`src/rtl/omr_sheet_scanner.sv`:
```
// OMR sheet scanner: accepts NUM_Q sensed bubble rows and keeps only clean one-hot marks.
// It assembles them into the grader's answer word and counts blank and multi-marked rows.
module omr_sheet_scanner #(
    parameter int NUM_Q   = 10,
    parameter int NUM_OPT = 4,
    parameter int TIMEOUT = 255
) (
    input  logic                     clk,
    input  logic                     reset,
    input  logic                     start,
    input  logic                     row_valid,
    input  logic [NUM_OPT-1:0]       row_bubbles,
    output logic                     row_ready,
    output logic [NUM_Q*NUM_OPT-1:0] answers,
    output logic                     answers_valid,
    input  logic                     answers_ready,
    output logic [3:0]               blank_count,
    output logic [3:0]               multi_count,
    output logic [3:0]               row_count,
    output logic                     busy,
    output logic                     sheet_error
);

    localparam int               TMR_W    = $clog2(TIMEOUT + 1);
    localparam logic [3:0]       LAST_ROW = 4'(NUM_Q - 1);
    localparam logic [TMR_W-1:0] TMR_LAST = TMR_W'(TIMEOUT - 1);

    typedef enum logic [1:0] {IDLE, SCAN, HOLD} state_t;

    state_t                        state;
    logic [NUM_Q-1:0][NUM_OPT-1:0] sheet;
    logic [TMR_W-1:0]              idle_cycles;
    logic [3:0]                    slot;
    logic                          one_mark;
    logic                          no_mark;

    // Row 0 lands in the top slot so question 1 is the most significant nibble.
    assign answers  = sheet;
    assign slot     = LAST_ROW - row_count;
    assign one_mark = $onehot(row_bubbles);
    assign no_mark  = (row_bubbles == '0);

    // NOTE: all state and registered outputs use non-blocking assignments so every
    // branch reads the pre-edge values; blocking here would create order-dependent races.
    always_ff @(posedge clk) begin
        if (reset) begin
            // NOTE: the answer bank is plain flops, not a RAM, so it can be cleared here.
            state         <= IDLE;
            sheet         <= '0;
            blank_count   <= '0;
            multi_count   <= '0;
            row_count     <= '0;
            idle_cycles   <= '0;
            row_ready     <= 1'b0;
            answers_valid <= 1'b0;
            busy          <= 1'b0;
            sheet_error   <= 1'b0;
        end else begin
            sheet_error <= 1'b0;
            if (start && state != HOLD) begin
                // Restart discards any row offered in the same cycle.
                state       <= SCAN;
                sheet       <= '0;
                blank_count <= '0;
                multi_count <= '0;
                row_count   <= '0;
                idle_cycles <= '0;
                row_ready   <= 1'b1;
                busy        <= 1'b1;
            end else begin
                unique case (state)
                    IDLE: ;
                    SCAN: begin
                        if (row_valid) begin
                            sheet[slot] <= one_mark ? row_bubbles : '0;
                            blank_count <= blank_count + 4'(no_mark);
                            multi_count <= multi_count + 4'(!one_mark && !no_mark);
                            row_count   <= row_count + 4'd1;
                            idle_cycles <= '0;
                            if (row_count == LAST_ROW) begin
                                state         <= HOLD;
                                row_ready     <= 1'b0;
                                answers_valid <= 1'b1;
                            end
                        end else if (idle_cycles == TMR_LAST) begin
                            // Abandoned sheet: drop partial results so nothing stale is graded.
                            state       <= IDLE;
                            sheet       <= '0;
                            blank_count <= '0;
                            multi_count <= '0;
                            row_count   <= '0;
                            idle_cycles <= '0;
                            row_ready   <= 1'b0;
                            busy        <= 1'b0;
                            sheet_error <= 1'b1;
                        end else begin
                            idle_cycles <= idle_cycles + TMR_W'(1);
                        end
                    end
                    HOLD: begin
                        if (answers_ready) begin
                            state         <= IDLE;
                            answers_valid <= 1'b0;
                            busy          <= 1'b0;
                        end
                    end
                    default: begin
                        state         <= IDLE;
                        row_ready     <= 1'b0;
                        answers_valid <= 1'b0;
                        busy          <= 1'b0;
                    end
                endcase
            end
        end
    end

endmodule

```
`config.mk`:
```
export PLATFORM = asap7
export DESIGN_NAME = omr_sheet_scanner
export DESIGN_NICKNAME = d
export VERILOG_FILES = /design/src/rtl/omr_sheet_scanner.sv
export SDC_FILE = /design/constraint.sdc
export NUM_CORES = 1
export LEC_CHECK = 0
export BUFFER_PORTS_ARGS = -buffer_cell BUFx2_ASAP7_75t_R
export CAP_MARGIN = 25
export CORE_ASPECT_RATIO = 0.8
export CORE_MARGIN = 1
export CORE_UTILIZATION = 57
export CORNER = TC
export DETAILED_ROUTE_END_ITERATION = 8
export GPL_TIMING_DRIVEN = 1
export PLACE_DENSITY = 0.82
export SLEW_MARGIN = 20
export SYNTH_ARGS = -nofsm -noshare
export SYNTH_HDL_FRONTEND = slang
export SYNTH_SLANG_ARGS = --single-unit
```
`constraint.sdc`:
```
# times in ps, capacitances in fF
create_clock -name clk -period 340 [get_ports clk]
set_input_delay 68 -clock clk [delete_from_list [all_inputs] [get_ports clk]]
set_output_delay 68 -clock clk [all_outputs]
set_load 10 [all_outputs]
```
# Word-level counts from Yosys, hierarchy flattened
# Cells that the tools add are included.
# op_classes
addsub	8
muxes	31
eq_ne	18
bitwise_logic	3
n_lt_le_gt_ge	2
n_reduce_logical	17
# op_table
cell	n
2-to-1 mux 40 bit	2
bitwise mux 40 bit	1
2-to-1 mux 4 bit	6
demux 4 bit (select 4 bit)	1
2-to-1 mux 8 bit	2
inequality test 3 bit, second input constant	5
AND reduction 4 bit	3
2-to-1 mux 1 bit	11
inequality test 2 bit, second input constant	5
adder 4 x 1 -> 4 bit	2
adder 8 x 1 -> 8 bit, second input constant	1
equality test 8 bit, second input constant	1
2-to-1 mux 2 bit	4
inequality test 4 bit, second input constant	2
one-hot mux 1 bit (3 select lines)	2
one-hot mux 2 bit (3 select lines)	1
less-than comparator 4 x 5 -> 1 bit, second input constant	1
AND reduction 5 bit	1
adder 1 x 1 -> 2 bit	2
adder 4 x 1 -> 4 bit, second input constant	1
equality test 4 bit, second input constant	1
greater-or-equal comparator 4 x 1 -> 1 bit, second input constant	1
logical NOT 4 bit	1
OR reduction 2 bit	2
15 further kinds	20
# totals
in_bits	9
output_inout_bits	56
word_cells	99
regBits	66

# Longest topological paths before layout
# Gate-level depths: netlist (run 1).
# depth
ltp_word	7
depth_mapped	8
ltp_nobuf	5

# Worst setup path before layout (run 1)
# Ideal clock, no wire load.
# synth_timing
path_kind	register to register
start	reg idle_cycles[5]
end	reg sheet, in the netlist answers[4]
required_time_ps	333.5
path_stages_with_launch	7
setup_ps	6.5
slack_ps	47.9
path_buffers	1
arrival_ps	285.5
path_cell_list	DFFHQNx1 > OR4x1 > OR5x1 > OR3x2 > BUFx6f > OA21x2 > AO32x1
# synth_between
elab_chain_cells	3
# synth_rtl
element	line	source
start: declaration	32	logic [TMR_W-1:0] idle_cycles;
start signal: assignment	97	idle_cycles <= idle_cycles + TMR_W'(1);
equality test 8 bit	85	end else if (idle_cycles == TMR_LAST) begin
nonzero test 2 bit (no line)	n/a	
AND reduction 2 bit (no line)	n/a	
end signal: indexed assignment	75	sheet[slot] <= one_mark ? row_bubbles : '0;
end: declaration	31	logic [NUM_Q-1:0][NUM_OPT-1:0] sheet;
# No other way between the ends.
# A chain may end at the register's enable or synchronous reset.

# Final worst setup path (run 1)
# layout_timing
start	reg idle_cycles[2]
end	reg sheet, in the netlist answers[22]
# The elaborated chain is that of the path after synthesis.

==> impl_metrics.prom, run 1 <==
# TYPE chip_impl_metric gauge
chip_impl_metric{name="regToRegSetupSlack",unit="ps"} 18
chip_impl_info{name="crit_path_top_delay_cell",value="DFFHQNx1_ASAP7_75t_R"} 1
chip_impl_metric{name="place_ws",unit="ps"} 28.4
chip_impl_metric{name="postSynthAreaPerCell",unit="um2"} 0.118
chip_impl_metric{name="cp_data_arrival_time",unit="ps"} 387
chip_impl_metric{name="synth_cells",unit=""} 417
chip_impl_metric{name="floorplan.rows",unit=""} 30
chip_impl_metric{name="post_drt_wl_per_cell",unit="um"} 1.91
chip_impl_metric{name="grt_usage",unit="%"} 9.96
chip_impl_metric{name="worst_ep_required_time",unit="ps"} 404
chip_impl_info{name="tritoncts",value="done"} 1
chip_impl_metric{name="dieWidth",unit="um"} 12.4
chip_impl_metric{name="first_pass_iters",unit=""} 4
chip_impl_metric{name="grt_pass1_vias",unit=""} 3584
chip_impl_info{name="min-delay-start",value="reset"} 1
chip_impl_metric{name="critical_path.max_stage_delay",unit="ps"} 70
chip_impl_metric{name="detail_route.wirelength",unit="um"} 1040
chip_impl_info{name="critPathCaptureType",value="register"} 1
chip_impl_metric{name="drc",unit=""} 0
chip_impl_metric{name="fmaxAchievable",unit="GHz"} 3.10
chip_impl_metric{name="crit_path_max_fanout",unit=""} 20
chip_impl_metric{name="design.core.area",unit="um2"} 84.0
chip_impl_metric{name="path_clk_slew",unit="ps"} 37
chip_impl_metric{name="ant_nets",unit=""} 0
chip_impl_metric{name="yosys.cell_types.count",unit=""} 31
chip_impl_metric{name="min_period",unit="ps"} 322
chip_impl_metric{name="slew-limit-headroom",unit="%"} 71.6
chip_impl_metric{name="ys_ff_latch",unit=""} 66
chip_impl_metric{name="p_leak",unit="nW"} 57.7
chip_impl_metric{name="timing.reg2reg.worst_path_depth",unit=""} 6
chip_impl_metric{name="crit_buf_inv",unit=""} 1
chip_impl_metric{name="post_route_cells_drive_above_1_share",unit="%"} 33.4
chip_impl_metric{name="yosys_warnings",unit=""} 1
chip_impl_metric{name="hold_path_depth",unit=""} 2
chip_impl_metric{name="grt-ovfl-total",unit=""} 0
chip_impl_info{name="critical_path.startpoint_type",value="register"} 1
chip_impl_metric{name="vias_per_cell",unit=""} 7.34
chip_impl_metric{name="dp.final_hpwl",unit="um"} 754
chip_impl_metric{name="initial_core_util",unit="%"} 58.7
chip_impl_metric{name="synth_area",unit="um2"} 49.3
chip_impl_metric{name="yosysSeqAreaShare",unit="%"} 39.0
chip_impl_metric{name="max_cap_violations",unit=""} 0
chip_impl_metric{name="htreeDepth",unit=""} 3
chip_impl_metric{name="drv_slew",unit=""} 0
chip_impl_metric{name="drtIter0Drc",unit=""} 70
chip_impl_info{name="criticalPathCategory",value="reg -> reg"} 1
chip_impl_metric{name="vias",unit=""} 4002
chip_impl_metric{name="num-nets-final",unit=""} 489
chip_impl_metric{name="routabilityCongestion",unit=""} 0.553
chip_impl_info{name="worstReg2RegEnd",value="answers[22]$_SDFFE_PP0P_"} 1
chip_impl_info{name="synth_largest_area_cell",value="DFFHQNx1_ASAP7_75t_R"} 1
chip_impl_info{name="regToRegStartpoint",value="idle_cycles[2]$_SDFFE_PP0P_"} 1
chip_impl_metric{name="antenna_cells_inserted",unit=""} 0
chip_impl_info{name="ys_top_cells_by_area",value="DFFHQNx1_ASAP7_75t_R (39%), AO21x1_ASAP7_75t_R (7.8%), AND2x2_ASAP7_75t_R (6.7%)"} 1
chip_impl_metric{name="insertion_delay",unit="ps"} 65
chip_impl_info{name="cpLargestDelayFamily",value="simple AND/OR/NAND/NOR gates"} 1
chip_impl_info{name="rsz0062_at_grt",value="no"} 1
chip_impl_metric{name="powerDensity",unit="mW/mm2"} 8500
chip_impl_metric{name="fin_hold_ws",unit="ps"} 13.0
chip_impl_metric{name="cts.repair_timing.setup_buffer_count",unit=""} 0
chip_impl_metric{name="part_of_the_cycle_the_worst_path_needs",unit="%"} 94.8
chip_impl_metric{name="synthDominantCellAreaShare",unit="%"} 39.0
chip_impl_metric{name="clock_skew",unit="ps"} 6.39
chip_impl_info{name="layout.cells.most_common_list",value="BUFx2_ASAP7_75t_R (73), INVx1_ASAP7_75t_R (70), DFFHQNx1_ASAP7_75t_R (66)"} 1
chip_impl_info{name="critical_path.cell_chain",value="OR4x1 -> OR5x1 -> OR3x2 -> BUFx6f -> AND3x1 -> AO21x1"} 1
chip_impl_metric{name="post_cts_hold_buffer_count",unit=""} 0
chip_impl_metric{name="tightest_slew",unit="ps"} 91.0
chip_impl_metric{name="cts-buffers-inserted",unit=""} 9
chip_impl_metric{name="grt_first_pass_wirelength",unit="um"} 1680
chip_impl_info{name="cts.root.buffer_cell",value="BUFx2_ASAP7_75t_R"} 1
chip_impl_metric{name="syn_nets",unit=""} 426
chip_impl_metric{name="cts.sinks",unit=""} 66
chip_impl_metric{name="setup_viol",unit=""} 0
chip_impl_metric{name="setup_total_neg_slack",unit="ps"} 0
chip_impl_metric{name="area_delta_synth_final",unit="%"} 16.5
chip_impl_info{name="worst_hold_path.endpoint",value="row_ready$_SDFFE_PP0P_"} 1
chip_impl_metric{name="clock_buffer_depth",unit=""} 2
chip_impl_info{name="layout.cells.most_common",value="BUFx2_ASAP7_75t_R"} 1
chip_impl_metric{name="numPortBuffers",unit=""} 64
chip_impl_metric{name="maximum_ir_drop_on_the_vdd_rail",unit="mV"} 5.32
chip_impl_metric{name="top_level_ports",unit=""} 65
chip_impl_info{name="status",value="finished clean"} 1
chip_impl_metric{name="largest_net_degree_at_the_start_of_global_routing",unit=""} 29
chip_impl_metric{name="finalWorstSetupSlack",unit="ps"} 17.5
chip_impl_metric{name="final_hold_vio_count",unit=""} 0
chip_impl_metric{name="floorplan.die_area",unit="um2"} 128
chip_impl_metric{name="cts.repair.resized",unit=""} 0
chip_impl_metric{name="die_h",unit="um"} 10.3
chip_impl_info{name="worst_hold_path_type",value="in -> reg"} 1
state kept, by name, indices dropped and copies added, names as in the netlist, 2 cells and up:
name / count
state: 2
answers: 40
idle_cycles: 8
multi_count: 4
blank_count: 4
row_count: 4
metal layers:
metal	track usage (%)	wire (um)	vias up
M1	-	-	1565
M2	23.9	398	2093
M3	18.3	477	299
M4	4.06	137	45
M5	2.56	29	0
M6	0	0	0
M7	0	0	-
cell families (layout without fill, tap and decap cells):
group,after synthesis,in the layout,synth area share [%]
AOI/OAI and AO/OA,99,99,21.1
xor gates and xnor gates,2,2,0.651
adders and majority gates,2,2,0.532
buffers and inverters,94,162,9.93
DFF,66,66,39.0
and+or+nand+nor,154,154,28.8
power by group:
group	leakage (nW)	switching (W)	internal, W
Combinational	39.8	0.0000223	0.0000107
Sequential	14.5	0.00000112	0.000229
Clock	3.41	0.0000915	0.000134
layout make-up:
class                           count  area [um2]
Clock buffer                       14        2.29
Inverter                           70        3.06
Multi-Input combinational cell    257        25.2
Timing Repair Buffer               76        5.77
Tap cell                           60        1.75
Fill cell                         456        26.5
Clock inverter                      2       0.175
Sequential cell                    66        19.2
worst max-delay path by stage:
stage	startpoint	end	slack, ps	cells after the start
after CTS	idle_cycles[2]$_SDFFE_PP0P_	answers[22]$_SDFFE_PP0P_	23	6
final	idle_cycles[2]$_SDFFE_PP0P_	answers[22]$_SDFFE_PP0P_	18	6
after floorplan	idle_cycles[5]$_SDFFE_PP0P_	answers[4]$_SDFFE_PP0P_	48	6
after global routing	idle_cycles[4]$_SDFFE_PP0P_	answers[22]$_SDFFE_PP0P_	10	6
after detailed placement	idle_cycles[4]$_SDFFE_PP0P_	answers[19]$_SDFFE_PP0P_	28	6
after global placement	idle_cycles[4]$_SDFFE_PP0P_	answers[18]$_SDFFE_PP0P_	34	6
cells in the mapped netlist, drive strengths merged:
master,n
AOI221,1
OR2,2
OR3,16
NAND2,20
OR5,2
OAI22,1
BUF,24
OAI21,3
AOI21,5
NOR2,11
OA211,15
XNOR2,1
XOR2,1
MAJ,2
AO221,2
AND4,5
AND2,38
AOI22,1
AND3,38
OR4,10
INV,70
OA21,10
AND5,10
AOI211,1
AO32,16
DFFHQN,66
NOR3,2
AO21,44
per-stage QoR:
stage                     util [%]  power (W)  area [um2]  std cells
after global placement        65.5   0.000273        55.0        529
after CTS                     68.4   0.000488        57.5        545
final                         68.4   0.000489        57.5        545
after global routing          68.4   0.000498        57.5        545
after detailed placement      65.5   0.000273        55.0        529
after floorplan                  -   0.000267        49.3        417
Note: power is estimated with default switching activity, not from simulation.
==> run 2, diff against run 1 <==
--- a/config.mk
+++ b/config.mk
@@ -5,7 +5,7 @@
 export SDC_FILE = /design/constraint.sdc
 export NUM_CORES = 1
 export LEC_CHECK = 0
-export BUFFER_PORTS_ARGS = -buffer_cell BUFx2_ASAP7_75t_R
+export BUFFER_PORTS_ARGS = -buffer_cell BUFx3_ASAP7_75t_R
 export CAP_MARGIN = 25
 export CORE_ASPECT_RATIO = 0.8
 export CORE_MARGIN = 1
==> impl_metrics.prom, run 2 (synthesis results as in run 1) <==
# TYPE chip_impl_metric gauge
chip_impl_info{name="critPathCaptureType",value="register"} 1
chip_impl_metric{name="p_leak",unit="nW"} 60.6
chip_impl_metric{name="grt-ovfl-total",unit=""} 0
chip_impl_metric{name="grt_first_pass_wirelength",unit="um"} 1680
chip_impl_metric{name="powerDensity",unit="mW/mm2"} 7970
chip_impl_metric{name="maximum_ir_drop_on_the_vdd_rail",unit="mV"} 3.21
chip_impl_metric{name="regToRegSetupSlack",unit="ps"} 23
chip_impl_metric{name="fin_hold_ws",unit="ps"} 11.6
chip_impl_metric{name="largest_register_ffs",unit=""} 40
chip_impl_metric{name="post_route_cells_drive_above_1_share",unit="%"} 33.1
chip_impl_metric{name="floorplan.rows",unit=""} 30
chip_impl_metric{name="floorplan.die_area",unit="um2"} 128
chip_impl_info{name="criticalPathCategory",value="reg -> reg"} 1
chip_impl_metric{name="slew-limit-headroom",unit="%"} 72.8
chip_impl_metric{name="cts.sinks",unit=""} 66
chip_impl_metric{name="max_cap_violations",unit=""} 0
chip_impl_metric{name="sum_of_routed_wire_segments_on_m2",unit="um"} 406
chip_impl_metric{name="numPortBuffers",unit=""} 64
chip_impl_metric{name="hold_path_depth",unit=""} 2
chip_impl_metric{name="cts.repair_timing.setup_buffer_count",unit=""} 0
chip_impl_info{name="worst_hold_path_type",value="in -> reg"} 1
chip_impl_metric{name="m3_wirelength",unit="um"} 495
chip_impl_metric{name="vias_per_cell",unit=""} 7.53
chip_impl_metric{name="clock_skew",unit="ps"} 5.35
chip_impl_metric{name="m4_wirelength",unit="um"} 122
chip_impl_metric{name="design.core.area",unit="um2"} 84.0
chip_impl_metric{name="post_drt_wl_per_cell",unit="um"} 1.94
chip_impl_metric{name="dp.final_hpwl",unit="um"} 776
chip_impl_metric{name="cts.repair.resized",unit=""} 0
chip_impl_metric{name="area_delta_synth_final",unit="%"} 17.4
chip_impl_metric{name="cts-buffers-inserted",unit=""} 9
chip_impl_metric{name="tightest_slew",unit="ps"} 87.2
chip_impl_metric{name="cp_data_arrival_time",unit="ps"} 381
chip_impl_metric{name="die_h",unit="um"} 10.3
chip_impl_metric{name="setup_viol",unit=""} 0
chip_impl_metric{name="final_hold_vio_count",unit=""} 0
chip_impl_metric{name="setup_total_neg_slack",unit="ps"} 0
chip_impl_info{name="layout.cells.most_common",value="BUFx3_ASAP7_75t_R"} 1
chip_impl_metric{name="antenna_cells_inserted",unit=""} 0
chip_impl_info{name="cts.root.buffer_cell",value="BUFx2_ASAP7_75t_R"} 1
chip_impl_metric{name="top_level_ports",unit=""} 65
chip_impl_metric{name="post_cts_hold_buffer_count",unit=""} 0
chip_impl_metric{name="num-nets-final",unit=""} 487
chip_impl_info{name="setup.worst_path.start",value="idle_cycles[3]$_SDFFE_PP0P_"} 1
chip_impl_metric{name="worst_ep_required_time",unit="ps"} 403
chip_impl_metric{name="multi_input_comb_area",unit="um2"} 25.2
chip_impl_metric{name="htreeDepth",unit=""} 3
chip_impl_metric{name="initial_core_util",unit="%"} 58.7
chip_impl_metric{name="grt_usage",unit="%"} 9.94
chip_impl_metric{name="grt_pass1_vias",unit=""} 3626
chip_impl_metric{name="fmaxAchievable",unit="GHz"} 3.15
chip_impl_metric{name="crit_path_max_fanout",unit=""} 25
chip_impl_metric{name="drtIter0Drc",unit=""} 89
chip_impl_metric{name="path_clk_slew",unit="ps"} 33
chip_impl_metric{name="insertion_delay",unit="ps"} 64
chip_impl_info{name="highest_layer",value="M5"} 1
chip_impl_metric{name="drv_slew",unit=""} 0
chip_impl_info{name="regToRegStartpoint",value="idle_cycles[3]$_SDFFE_PP0P_"} 1
chip_impl_metric{name="dieWidth",unit="um"} 12.4
chip_impl_metric{name="min_period",unit="ps"} 317
chip_impl_info{name="min-delay-start",value="reset"} 1
chip_impl_metric{name="timing.reg2reg.worst_path_depth",unit=""} 6
chip_impl_metric{name="fillers",unit=""} 464
chip_impl_metric{name="largest_net_degree_at_the_start_of_global_routing",unit=""} 29
chip_impl_info{name="tritoncts",value="done"} 1
chip_impl_metric{name="finalWorstSetupSlack",unit="ps"} 22.5
chip_impl_metric{name="vias",unit=""} 4089
chip_impl_metric{name="first_pass_iters",unit=""} 2
chip_impl_metric{name="ant_nets",unit=""} 0
chip_impl_metric{name="seq_area",unit="um2"} 19.2
chip_impl_info{name="status",value="finished clean"} 1
chip_impl_info{name="critical_path.startpoint_type",value="register"} 1
chip_impl_info{name="layout.cells.most_common_list",value="BUFx3_ASAP7_75t_R (73), INVx1_ASAP7_75t_R (70), DFFHQNx1_ASAP7_75t_R (66)"} 1
chip_impl_metric{name="detail_route.wirelength",unit="um"} 1050
chip_impl_metric{name="clock_buffer_depth",unit=""} 2
chip_impl_info{name="rsz0062_at_grt",value="no"} 1
chip_impl_metric{name="drc",unit=""} 0
chip_impl_metric{name="routabilityCongestion",unit=""} 0.548
chip_impl_metric{name="part_of_the_cycle_the_worst_path_needs",unit="%"} 93.4
chip_impl_metric{name="place_ws",unit="ps"} 29.9
-- run 2: cell count changes in the layout (fill, tap and decap cells not counted), sizes merged --
cell  before  now
BUF       90   89
INV       72   71
-- run 2: layout make-up --
cell class                 instances  area share (%)
timing repair buffer              74            11.3
clock inverter                     1           0.126
sequential                        66            33.3
clock buffer                      15            3.53
inverter                          70            5.29
tap                               60            3.02
multi-input combinational        257            43.5
-- run 2: worst max-delay path: stages (launching register included) --
cell                  delay [ps]
DFFHQNx1_ASAP7_75t_R          72
OR4x1_ASAP7_75t_R             49
OR5x1_ASAP7_75t_R             62
OR3x2_ASAP7_75t_R             51
BUFx6f_ASAP7_75t_R            31
AND3x1_ASAP7_75t_R            25
AO21x1_ASAP7_75t_R            20
-- run 2: worst paths after layout --
path | end
max | answers[15]$_SDFFE_PP0P_
max reg2reg | answers[15]$_SDFFE_PP0P_
min reg2reg | multi_count[0]$_SDFFE_PP0P_
min | busy$_SDFFE_PP0P_
-- run 2: per-stage QoR --
stage	area, um2	total power (W)	util, %	cells
2_1_floorplan	49.3	0.000267	-	417
3_3_place_gp	55.8	0.000273	66.4	527
3_5_place_dp	55.8	0.000274	66.4	527
4_1_cts	57.9	0.000462	68.9	543
5_1_grt	57.9	0.000470	68.9	543
6_report	57.9	0.000461	68.9	543
-- run 2: report_power, final --
| part | internal, W | switching (W) | leakage, nW |
|---|---|---|---|
| registers | 0.000229 | 0.000000899 | 14.5 |
| logic | 0.0000116 | 0.0000226 | 43.4 |
| clock network | 0.000111 | 0.0000861 | 2.77 |
| total | 0.000352 | 0.000110 | 60.6 |
-- run 2: layer usage --
layer / GRT usage, % / up-vias
M7: 0 / -
M6: 0 / 0
M5: 2.91 / 0
M4: 3.43 / 45
M3: 19.1 / 294
M2: 23.1 / 2189
M1: - / 1561
==> run 3, diff against run 2 <==
--- a/config.mk
+++ b/config.mk
@@ -9,11 +9,11 @@
 export CAP_MARGIN = 25
 export CORE_ASPECT_RATIO = 0.8
 export CORE_MARGIN = 1
-export CORE_UTILIZATION = 57
+export CORE_UTILIZATION = 61
 export CORNER = TC
 export DETAILED_ROUTE_END_ITERATION = 8
 export GPL_TIMING_DRIVEN = 1
-export PLACE_DENSITY = 0.82
+export PLACE_DENSITY = 0.87
 export SLEW_MARGIN = 20
 export SYNTH_ARGS = -nofsm -noshare
 export SYNTH_HDL_FRONTEND = slang
==> constraint.sdc (replaced) <==
# times in ps, capacitances in fF
create_clock -name clk -period 390 [get_ports clk]
set_input_delay 78 -clock clk [delete_from_list [all_inputs] [get_ports clk]]
set_output_delay 78 -clock clk [all_outputs]
set_load 10 [all_outputs]
==> impl_metrics.prom, run 3 (synthesis results as in run 1) <==
# TYPE chip_impl_metric gauge
chip_impl_metric{name="cts.repair.resized",unit=""} 0
chip_impl_metric{name="vias_per_cell",unit=""} 7.34
chip_impl_info{name="critical_path.cell_chain",value="OR4x1 -> OR5x1 -> OR3x2 -> BUFx3 -> AND3x1 -> AO21x1"} 1
chip_impl_metric{name="fmaxAchievable",unit="GHz"} 2.99
chip_impl_metric{name="critical_path.max_stage_delay",unit="ps"} 72
chip_impl_metric{name="grt_pass1_vias",unit=""} 3528
chip_impl_metric{name="max_cap_violations",unit=""} 0
chip_impl_metric{name="min_period",unit="ps"} 334
chip_impl_metric{name="grt_first_pass_wirelength",unit="um"} 1640
chip_impl_metric{name="seq_area",unit="um2"} 19.2
chip_impl_info{name="tritoncts",value="done"} 1
chip_impl_metric{name="m3_wirelength",unit="um"} 458
chip_impl_metric{name="largest_register_ffs",unit=""} 40
chip_impl_metric{name="numPortBuffers",unit=""} 64
chip_impl_metric{name="maximum_ir_drop_on_the_vdd_rail",unit="mV"} 3.75
chip_impl_metric{name="floorplan.die_area",unit="um2"} 121
chip_impl_metric{name="crit_buf_inv",unit=""} 1
chip_impl_metric{name="slew-limit-headroom",unit="%"} 70.5
chip_impl_metric{name="p_leak",unit="nW"} 60.0
chip_impl_metric{name="post_cts_hold_buffer_count",unit=""} 0
chip_impl_metric{name="setup_viol",unit=""} 0
chip_impl_metric{name="clock_buffer_depth",unit=""} 2
chip_impl_metric{name="pwr-share-seq",unit="%"} 48.3
chip_impl_metric{name="design.core.area",unit="um2"} 78.2
chip_impl_metric{name="dp.final_hpwl",unit="um"} 722
chip_impl_metric{name="htreeDepth",unit=""} 3
chip_impl_metric{name="detail_route.wirelength",unit="um"} 1010
chip_impl_metric{name="cts-buffers-inserted",unit=""} 9
chip_impl_info{name="crit_path_top_delay_cell",value="DFFHQNx1_ASAP7_75t_R"} 1
chip_impl_info{name="layout.cells.most_common_list",value="INVx1_ASAP7_75t_R (70), BUFx3_ASAP7_75t_R (69), DFFHQNx1_ASAP7_75t_R (66)"} 1
chip_impl_metric{name="part_of_the_cycle_the_worst_path_needs",unit="%"} 85.7
chip_impl_metric{name="cp_data_arrival_time",unit="ps"} 395
chip_impl_info{name="rsz0062_at_grt",value="no"} 1
chip_impl_metric{name="m4_wirelength",unit="um"} 131
chip_impl_metric{name="routabilityCongestion",unit=""} 0.564
chip_impl_metric{name="grt_usage",unit="%"} 10.4
chip_impl_metric{name="worst_ep_required_time",unit="ps"} 451
chip_impl_info{name="criticalPathCategory",value="reg -> reg"} 1
chip_impl_metric{name="multi_input_comb_area",unit="um2"} 25.2
chip_impl_info{name="cpLargestDelayFamily",value="simple AND/OR/NAND/NOR gates"} 1
chip_impl_metric{name="final_hold_vio_count",unit=""} 0
chip_impl_metric{name="drc",unit=""} 0
chip_impl_metric{name="sum_of_routed_wire_segments_on_m2",unit="um"} 390
chip_impl_metric{name="die_h",unit="um"} 10.0
chip_impl_info{name="status",value="finished clean"} 1
chip_impl_metric{name="area_delta_synth_final",unit="%"} 16.7
chip_impl_metric{name="top_level_ports",unit=""} 65
chip_impl_metric{name="post_route_cells_drive_above_1_share",unit="%"} 32.4
chip_impl_metric{name="powerDensity",unit="mW/mm2"} 7220
chip_impl_info{name="critical_path.startpoint_type",value="register"} 1
chip_impl_metric{name="initial_core_util",unit="%"} 63.0
chip_impl_metric{name="vias",unit=""} 3932
chip_impl_metric{name="cts.sinks",unit=""} 66
chip_impl_metric{name="power_frac_clock",unit="%"} 44.8
chip_impl_metric{name="post_drt_wl_per_cell",unit="um"} 1.88
chip_impl_metric{name="fillers",unit=""} 420
chip_impl_metric{name="setup_total_neg_slack",unit="ps"} 0
chip_impl_metric{name="crit_path_max_fanout",unit=""} 25
chip_impl_metric{name="first_pass_iters",unit=""} 4
chip_impl_metric{name="tightest_slew",unit="ps"} 94.5
chip_impl_metric{name="path_clk_slew",unit="ps"} 34
chip_impl_metric{name="drtIter0Drc",unit=""} 137
chip_impl_metric{name="dieWidth",unit="um"} 12.1
chip_impl_metric{name="antenna_cells_inserted",unit=""} 0
chip_impl_metric{name="clock_skew",unit="ps"} 5.69
chip_impl_info{name="layout.cells.most_common",value="INVx1_ASAP7_75t_R"} 1
chip_impl_metric{name="insertion_delay",unit="ps"} 64
chip_impl_metric{name="total_power",unit="W"} 0.000415
chip_impl_metric{name="grt-ovfl-total",unit=""} 0
chip_impl_metric{name="num-nets-final",unit=""} 482
chip_impl_metric{name="p_comb_share",unit="%"} 7.0
chip_impl_metric{name="cts.repair_timing.setup_buffer_count",unit=""} 0
chip_impl_metric{name="p_sw",unit="W"} 0.0000934
chip_impl_info{name="worst_hold_path_type",value="in -> reg"} 1
chip_impl_info{name="cts.root.buffer_cell",value="BUFx2_ASAP7_75t_R"} 1
chip_impl_metric{name="switching_share",unit="%"} 22.5
chip_impl_metric{name="ant_nets",unit=""} 0
chip_impl_metric{name="total_internal_power",unit="W"} 0.000322
chip_impl_metric{name="drv_slew",unit=""} 0
chip_impl_metric{name="floorplan.rows",unit=""} 29
chip_impl_metric{name="largest_net_degree_at_the_start_of_global_routing",unit=""} 35
chip_impl_info{name="critPathCaptureType",value="register"} 1
-- run 3: cell count changes in the layout (fill, tap and decap cells not counted), sizes merged --
cell	delta
BUF	-4
INV	-1
-- run 3: area by class of cell --
cell class	instances	area share (%)
clock buffers	16	4.05
inverters	70	5.32
multi-input cells	257	43.7
flip-flops and latches	66	33.5
well taps	58	2.94
repair buffers	69	10.5
-- run 3: worst paths after layout --
check,from,slack [ps],cells past startpoint,endpoint
min,reset,21,2,busy$_SDFFE_PP0P_
max,idle_cycles[5]$_SDFFE_PP0P_,56,6,answers[13]$_SDFFE_PP0P_
max reg2reg,idle_cycles[5]$_SDFFE_PP0P_,56,6,answers[13]$_SDFFE_PP0P_
min reg2reg,multi_count[0]$_SDFFE_PP0P_,61,1,multi_count[0]$_SDFFE_PP0P_
-- run 3: per-stage QoR --
step           hold slack (ps)  util, %  cell area [um2]  setup WS (ps)  cells
5_1_grt                   14.0     73.6             57.5           45.4    536
3_3_place_gp              60.6     70.6             55.2           71.0    520
4_1_cts                   18.0     73.6             57.5           60.3    536
3_5_place_dp              61.9     70.6             55.2           68.2    520
6_report                  20.7     73.6             57.5           55.9    536
2_1_floorplan             58.2        -             49.3           97.2    417
-- run 3: metal layers --
layer,up-vias,global-route usage (%),share of wire (%)
M1,1551,-,-
M2,2041,24.3,39
M3,295,19.5,45
M4,45,3.71,13
M5,0,2.95,2.9
M6,0,0,0
M7,-,0,0
-- run 3: power groups by stage --
stage / logic (W) / clock network [W] / registers [W]
6_report: 0.0000290 / 0.000186 / 0.000200
5_1_grt: 0.0000302 / 0.000192 / 0.000200
4_1_cts: 0.0000287 / 0.000187 / 0.000200
3_5_place_dp: 0.0000285 / 0 / 0.000209
3_3_place_gp: 0.0000283 / 0 / 0.000209
2_1_floorplan: 0.0000239 / 0 / 0.000209
